## config.mk

```make
export PLATFORM = ihp-sg13g2
export DESIGN_NAME = prog_mem
export DESIGN_NICKNAME = d
export VERILOG_FILES = /design/src/rtl/prog_mem_pkg.sv /design/src/rtl/prog_mem_array.sv /design/src/rtl/prog_mem.sv
export SDC_FILE = /design/constraint.sdc
export NUM_CORES = 2
export LEC_CHECK = 0
export ABC_AREA = 1
export BUFFER_PORTS_ARGS = -buffer_cell sg13g2_buf_2
export CORE_MARGIN = 17
export CORE_UTILIZATION = 45
export DETAILED_ROUTE_END_ITERATION = 7
export MAX_ROUTING_LAYER = Metal4
export PLACE_DENSITY = 0.7
export SLEW_MARGIN = 30
export SYNTH_ARGS = -nofsm -noshare
export SYNTH_HDL_FRONTEND = slang
export SYNTH_HIERARCHICAL = 1
export SYNTH_SLANG_ARGS = --single-unit
```

## constraint.sdc

```tcl
create_clock -name i_clock -period 1.5 [get_ports i_clock]
set_input_delay 0.15 -clock i_clock [delete_from_list [all_inputs] [get_ports i_clock]]
set_output_delay 0.15 -clock i_clock [all_outputs]
set_load 0.01 [all_outputs]
```

## src/rtl/prog_mem_pkg.sv

```systemverilog
// rtl/prog_mem_pkg.sv - shared state encoding and defaults for the program memory
package prog_mem_pkg;

  // Loader state machine encoding
  typedef enum logic [1:0] {
    ST_IDLE = 2'd0,
    ST_LOAD = 2'd1,
    ST_DONE = 2'd2
  } state_t;

  // Word handed to the core while stalled or when fetching past the array
  localparam int NOP_WORD_DEFAULT = 0;

endpackage

```

## src/rtl/prog_mem_array.sv

```systemverilog
// rtl/prog_mem_array.sv - DEPTH x DATA_W storage, sync write port, async read port
module prog_mem_array #(
  parameter int DATA_W = 8,
  parameter int ADDR_W = 8,
  parameter int DEPTH  = 1 << ADDR_W
) (
  input  logic              i_clk,
  input  logic              i_we,
  input  logic [ADDR_W-1:0] i_waddr,
  input  logic [DATA_W-1:0] i_wdata,
  input  logic [ADDR_W-1:0] i_raddr,
  output logic [DATA_W-1:0] o_rdata
);

  // Index width matches the array so small DEPTH values still slice cleanly
  localparam int IDX_W = (DEPTH > 1) ? $clog2(DEPTH) : 1;

  logic [DATA_W-1:0] r_mem [DEPTH];
  logic [IDX_W-1:0]  w_widx;
  logic [IDX_W-1:0]  w_ridx;

  assign w_widx = i_waddr[IDX_W-1:0];
  assign w_ridx = i_raddr[IDX_W-1:0];

  // Write port: contents are deliberately not reset
  always_ff @(posedge i_clk) begin
    if (i_we) begin
      r_mem[w_widx] <= i_wdata;
    end
  end

  // Read port: out-of-range addresses read as zero, the top substitutes NOP
  always_comb begin
    o_rdata = '0;
    if (32'(i_raddr) < DEPTH) begin
      o_rdata = r_mem[w_ridx];
    end
  end

endmodule

```

## src/rtl/prog_mem.sv

```systemverilog
// rtl/prog_mem.sv - instruction memory with streaming program loader and checksum
module prog_mem
  import prog_mem_pkg::*;
#(
  parameter int                DATA_W   = 8,
  parameter int                ADDR_W   = 8,
  parameter int                DEPTH    = 1 << ADDR_W,
  parameter logic [DATA_W-1:0] NOP_WORD = DATA_W'(NOP_WORD_DEFAULT)
) (
  input  logic              i_clock,
  input  logic              i_reset,
  input  logic [ADDR_W-1:0] i_cpu_addr,
  output logic [DATA_W-1:0] o_cpu_rdata,
  output logic              o_cpu_stall,
  input  logic              i_ld_start,
  input  logic [ADDR_W:0]   i_ld_len,
  input  logic              i_ld_valid,
  input  logic [DATA_W-1:0] i_ld_data,
  output logic              o_ld_ready,
  output logic              o_ld_busy,
  output logic              o_ld_done,
  output logic [DATA_W-1:0] o_ld_sum
);

  localparam logic [ADDR_W:0] DEPTH_L = (ADDR_W + 1)'(DEPTH);
  localparam logic [ADDR_W:0] ONE_L   = (ADDR_W + 1)'(1);

  state_t            r_state;
  state_t            w_state_nxt;
  logic [ADDR_W-1:0] r_wptr;
  logic [ADDR_W:0]   r_remaining;
  logic [DATA_W-1:0] r_sum;
  logic [ADDR_W:0]   w_len_clamped;
  logic              w_accept;
  logic              w_busy;
  logic              w_start;
  logic [DATA_W-1:0] w_arr_rdata;

  assign w_len_clamped = (i_ld_len > DEPTH_L) ? DEPTH_L : i_ld_len;
  assign w_busy        = (r_state != ST_IDLE);
  assign w_start       = (r_state == ST_IDLE) && i_ld_start;

  // Next-state and registered-state decoded outputs
  always_comb begin
    w_state_nxt = r_state;
    w_accept    = 1'b0;
    o_ld_ready  = 1'b0;
    o_ld_done   = 1'b0;
    case (r_state)
      ST_IDLE: begin
        if (i_ld_start) begin
          w_state_nxt = (w_len_clamped == '0) ? ST_DONE : ST_LOAD;
        end
      end
      ST_LOAD: begin
        o_ld_ready = 1'b1;
        w_accept   = i_ld_valid;
        if (i_ld_valid && (r_remaining == ONE_L)) begin
          w_state_nxt = ST_DONE;
        end
      end
      ST_DONE: begin
        o_ld_done   = 1'b1;
        w_state_nxt = ST_IDLE;
      end
      default: w_state_nxt = ST_IDLE;
    endcase
  end

  // State register plus write pointer, word counter and running checksum
  always_ff @(posedge i_clock) begin
    if (i_reset) begin
      r_state     <= ST_IDLE;
      r_wptr      <= '0;
      r_remaining <= '0;
      r_sum       <= '0;
    end else begin
      r_state <= w_state_nxt;
      if (w_start) begin
        r_remaining <= w_len_clamped;
        r_wptr      <= '0;
        r_sum       <= '0;
      end else if (w_accept) begin
        r_remaining <= r_remaining - ONE_L;
        r_wptr      <= r_wptr + 1'b1;
        r_sum       <= r_sum + i_ld_data;
      end
    end
  end

  prog_mem_array #(
    .DATA_W (DATA_W),
    .ADDR_W (ADDR_W),
    .DEPTH  (DEPTH)
  ) u_array (
    .i_clk   (i_clock),
    .i_we    (w_accept && !i_reset),
    .i_waddr (r_wptr),
    .i_wdata (i_ld_data),
    .i_raddr (i_cpu_addr),
    .o_rdata (w_arr_rdata)
  );

  assign o_cpu_stall = w_busy;
  assign o_ld_busy   = w_busy;
  assign o_ld_sum    = r_sum;
  assign o_cpu_rdata = (w_busy || (32'(i_cpu_addr) >= DEPTH)) ? NOP_WORD : w_arr_rdata;

endmodule

```

# Word-level counts from Yosys, hierarchy flattened
# Memory sizes are Yosys's and may differ from the RTL's.
# Index checks and enable logic that the tools add are counted.
# word_totals
ff_bits,27
ram_bits,2048
inputBits,29
output_inout_bits,20
memories,1
# classes
add_sub_neg,3
n_lt_le_gt_ge,1
n_eq_ne,5
n_mux,13
n_reduce_logical,10
# mem_list
memory,depth,width,read_ports,rd_clocked_by_memory_dff,write_ports,line_no,rtl
u_array.r_mem,256,8,1,0,1,prog_mem_array.sv:18,logic [DATA_W-1:0] r_mem [DEPTH];
# ops
operator,n
$mux W9,3
$eq A9 B1 Y1 const B,1
$gt A9 B9 Y1 const B,1
$logic_not A9 Y1,1
$sub A9 B1 Y9 const B,1
$add A8 B1 Y8 const B,1
$add A8 B8 Y8,1
$mux W8,1
$mux W2,3
$mux W1,5
$ne A2 B2 Y1 const B,2
$pmux W2 S2,1
$reduce_bool A2 Y1,2
$logic_and A1 B1 Y1,3
$eq A2 B1 Y1 const B,1
$eq A2 B2 Y1 const B,1
$logic_not A2 Y1,1
$reduce_and A2 Y1,1
$reduce_or A2 Y1,1
$logic_not A1 Y1,1

# Longest topological paths before layout
# logic_depth
depth_word,6
ltp_mapped,20

# Cells and area by module
# The synthesis kept the hierarchy.
# modules_own_cells
mod,instances,cells_each,area_per_inst_um2
prog_mem_array,1,12172,199847.1
prog_mem,1,210,2935.6

# Worst setup path after synthesis
# OpenSTA, ideal clock, no wires.
# synth_path
path_kind,reg2reg
startpoint,reg r_state[0]
endpoint,mem u_array.r_mem[13][5]
setup_time_ns,0.126
arrival_time_ns,1.396
setup_slack_ns,-0.023
path_stages_with_launch,18
path_buffers,6
synth_period_minus_slack_ns,1.523
cell_sequence,dfrbpq_1 > inv_1 > nor2_2 > inv_1 > nor2_2 > inv_1 > nor2_1 > buf_4 > nand3_1 > buf_2 > nor3_1 > buf_4 > buf_8 > nand2_1 > buf_4 > buf_16 > nand2_1 > o21ai_1
# synth_via
elab_chain_cells,5
# synth_lines
item,line_no,rtl
"start, declared",prog_mem.sv:28,state_t r_state;
"start signal, assigned",prog_mem.sv:78,r_state <= w_state_nxt;
$eq A2 B1 Y1,prog_mem.sv:49,case (r_state)
$mux W1,prog_mem.sv:49,
$logic_and A1 B1 Y1,prog_mem.sv:97,".i_we (w_accept && !i_reset),"
$mux W1,prog_mem_array.sv:27,if (i_we) begin
$mux W1 (implied by the code),prog_mem_array.sv:28,r_mem[w_widx] <= i_wdata;
"end, declared",prog_mem_array.sv:18,
# Every way passes these cells.

# Final worst setup path
# layout_path
startpoint,in i_cpu_addr[2]
endpoint,out o_cpu_rdata[2]
# layout_via
elab_chain_cells,2
# layout_lines
item,line_no,rtl
"start, declared",prog_mem.sv:12,"input logic [ADDR_W-1:0] i_cpu_addr,"
$mem_v2 Z256 W8,--,
via w_arr_rdata[2],prog_mem.sv:37,logic [DATA_W-1:0] w_arr_rdata;
$mux W8,prog_mem.sv:107,assign o_cpu_rdata = (w_busy || (32'(i_cpu_addr) >= DEPTH)) ? NOP_WORD : w_arr_rdata;
"end, declared",prog_mem.sv:13,"output logic [DATA_W-1:0] o_cpu_rdata,"
# The timed path passes the listed nets, and every way through them passes these cells.

==> summary by stage <==
Run status
The flow ran to the end, but the final reports show violations. The checks that failed: fanout limit, setup timing.

Timing
The slew at the pin closest to its max-slew limit is 377 ps. The shortest period the worst path allows is 2550 ps. The number of endpoints failing setup at the final stage is between 2k and 2.5k. Derived from the worst setup path, the maximum achievable clock frequency is just under 400 MHz. On the final layout, the worst clock skew is ~20 ps. The final worst-path cycle share is 170%. The max-slew headroom at the worst pin is between 80% and 90%. The number of max-fanout violations in the final report came to 1.

The count of pins over their slew limit came to 0. The final-report hold violation count is 0. In the post-route analysis, the smallest setup slack over all paths is -1050 ps. Setup repair after global routing could not meet its margin everywhere. Across all hold checks on the routed design, the worst slack comes to 252 ps. After routing, the total negative slack on setup checks comes to -474330 ps.

Floorplanning
The die outline width is about 710 um. The die is 705 um tall. The floorplan has between 150 and 200 rows.

The floorplan step defined a die boundary enclosing about 500000 um^2. In this run the standard cell core region covers between 400000 and 500000 um^2. Tap insertion was completed with 0 tapcells.

During I/O placement, the number of pins put on the boundary was just under 50. Once the floorplan was initialized, standard cells occupied between 40 and 50% of the core.

Critical path
The signal on the critical path passes through buf_2 -> buf_8 -> buf_4 -> buf_2 -> buf_1 -> nor2_1 -> nor2b_1 -> nand2_1 -> nand3_1 -> nand3_1 -> nand3_1 -> buf_4 -> nand3_1 -> buf_2 -> nand3_1 -> nand3_1 -> buf_8 -> nand2_2 -> nor2b_2 -> buf_2. The critical path data arrival time is roughly 2400 ps. On the critical path, the stage with the largest delay is an instance of nand3_1. In this run the critical register-to-register path is captured at u_array/r_mem[199][3]. The beginning of the critical path is i_cpu_addr[2]. The number of buffers and inverters on the critical path is 9.

The worst-path maximum fanout is 8. Setup slack on the worst reg-to-reg path comes out at -380 ps. STA classifies the critical path endpoint as an output port. The cell family contributing the most delay on the critical path is buffers and inverters.

The delay of the slowest cell on the worst path is 330 ps. The worst reg2reg path startpoint is r_state[0]. Counting stages on the worst path, the most repeated cell is nand3_1. The worst reg-to-reg path cell count is 18.

The worst setup path is launched from an input pin. The kind of critical path is input pin to output port. STA puts the critical path data required time at 1350 ps.

Global route
The via count of the first global-routing pass is between 90k and 100k. The overall global routing resource usage is between 10% and 20%. The first global-routing pass estimated between 600 and 700 mm of wire. The aggregate global routing overflow is 0.

The number of antenna violations at the first check in global routing was 2. Entering global routing, the biggest net connects 17 pins.

Finish
The post-route standard cell area excluding fillers is roughly 250000 um^2. The diode insertion count for antenna repair is 0. The post-layout instance count excluding filler cells is 17.1k. Measured on the finished design, the core utilization comes to between 50% and 60%. The final-stage net count is between 15k and 20k. The area growth from synthesis to layout is 25.4%. In the final layout, the share of cells above drive strength 1 is 14.8%.

Yosys
In this run the mean area of a mapped cell was between 15 and 20 um^2. Synthesis produced a netlist whose cell count is between 10k and 15k. The biggest area contributor in the post-synthesis netlist is dfrbpq_1. The share of the synthesized area in the top cell type is about half. The post-synth design cell area is roughly 200000 um^2. After synthesis, the most frequently instantiated cells are nand2_1, o21ai_1, dfrbpq_1, nand3_1, nand2b_1.

In the synthesized netlist the dominant register cell turns out to be dfrbpq_1. In the post-synthesis netlist, the biggest area contributors are dfrbpq_1, nand2_1, o21ai_1, nand3_1, buf_8. For this run, the register share of the synthesized area comes to roughly half. The count of unique library cells instantiated by Yosys is 34.

The cell with the most instances after synthesis is nand2_1. The number of warning messages in the yosys log is 4. The synthesized design contains 2075 register bits.

Power
Summed over all nets, the switching power comes to 22.4 mW. In this run the power density over the cells is about 530 nW/um^2. For this design the static power due to leakage is around 14000 nW. The power share of the combinational group is between 5 and 6%. The clock share of power is 38.6%.

In this run switching power makes up approximately 17% of total power. Cell internal power was estimated by the tool at 112 mW. The maximum vdd ir drop is around 31 mV. The total chip power is around 130 mW. The fraction of power consumed by sequential logic is 55.9%.

Clock network
The clock-pin slew reported for the worst setup and hold paths after clock tree synthesis is around 20 ps. CTS placed an instance of buf_16 at the clock tree root. In this run the number of H-tree levels came out at 6.

The number of buffers created by CTS is ~340. The clock passes through at most 4 buffers. The clock sink total is a little over 2k. TritonCTS built the clock tree. Clock latency on the worst-skew pair, taken at its later pin, is about 470 ps.

Placed design
Counting tap cells, the placed design contains a total of around 17k instances. OpenSTA, run right after detailed placement, puts the worst setup slack at -1230 ps. In this run the cell area measured after placement is around 230000 um^2. Buffers placed on the I/O ports in this run total 48. The final weighted congestion in routability-driven placement is 0.693. The half-perimeter wire length of the detailed placement result is approximately 350 mm.

Detailed routing
Dividing the detail-routed via count by the number of cells gives roughly 5.7. For this run, design rule violations remaining after detail routing come to 0. The first-pass detailed-route iteration total is 8.

Once detail routing completed, the nets flagged for antenna violations numbered 0. The average detailed-routed wire length per instance is 27.5 um. After detailed routing, the total wire length is around 470 mm. Across all layers, the routed design uses just under 100k vias.

The starting DRC count in detailed routing is about 6.6k.

Hold path
The critical hold path startpoint is i_ld_len[5]. The tightest min-delay check is of the input pin to flop type. The terminating pin of the worst hold path is r_remaining[5]. The worst hold path passes through 4 cells.

Job
The tool flagged a number of max-cap violations equal to 0.
-- placed cells by master, fill, tap and decap left out, types with 218 or more instances in the layout --
cell	n
buf_16	477
tiehi	2075
a21oi_1	326
o21ai_1	2304
nand3b_1	218
nand2_1	2719
buf_8	610
inv_1	441
dfrbpq_1	2067
nand2_2	403
buf_1	1825
nand3_1	1259
buf_4	460
buf_2	501
nor2_1	373
nand2b_1	773
-- flip-flops by register name (all words and copies together) (netlist names) --
signal         count
o_ld_sum           8
r_remaining        9
r_state            2
r_wptr             8
u_array/r_mem   2048
-- cell type report --
cell class	count	area, um^2
tie	2075	15100
inverter	458	2590
multi-input combinational	8558	74000
fill	23700	194000
clock buffer	354	16100
timing repair buffer	3544	44800
sequential	2075	102000
-- power by group through the flow --
stage	clock network, mW	logic [mW]	registers [mW]
floorplan	0	4.89	75.8
global placement	0	7.01	75.8
detailed placement	0	7.06	75.8
CTS	52.0	7.19	75.2
global route	54.0	8.07	75.2
finish	52.0	7.41	75.2
-- layer usage --
metal   track usage [%]  routed length [um]  up-vias  share of wire, %
Metal1                -                   -    49500                 -
Metal2             27.2              230000    43900                49
Metal3             19.1              207000     3326                44
Metal4             1.17               32000        0               6.8
Metal5                -                   0        -                 0
-- logic make-up (layout without fill, tap and decap cells) --
family | count (synthesis) | count (layout) | share of synthesized area, %
AOI/OAI and AO/OA | 2668 | 2668 | 12.0
other | 2 | 2075 | 0.00716
xor gates and xnor gates | 15 | 15 | 0.107
and+or+nand+nor | 5875 | 5875 | 23.8
DFF | 2075 | 2075 | 50.1
buffers and inverters | 1747 | 4356 | 13.9
-- tightest hold or removal path, delay by kind of cell --
family	cells	cell delay (ps)
simple gates	1	40
compound gates	1	50
buf+inv	2	440
-- how the worst max path moves through the flow --
stage	endpoint	slack (ps)	depth (start not counted)
CTS	o_cpu_rdata[2]	-1050	13
detailed placement	o_cpu_rdata[2]	-1230	18
floorplan	u_array/r_mem[13][5]	-20	17
global placement	o_cpu_rdata[2]	-1060	15
finish	o_cpu_rdata[2]	-1050	20
global route	o_cpu_rdata[2]	-1200	13
-- timing repair --
| item | in CTS | in global routing |
|---|---|---|
| setup endpoints to repair | 2051 | 2067 |
| gates resized for setup | 467 | 441 |
| cloned | 0 | 0 |
| setup buffers | 126 | 91 |
| hold buffers | 25 | 0 |
| hold endpoints to repair | 32 | 0 |
| pin swaps | 76 | 60 |
Power figures use the tool's default switching activity.
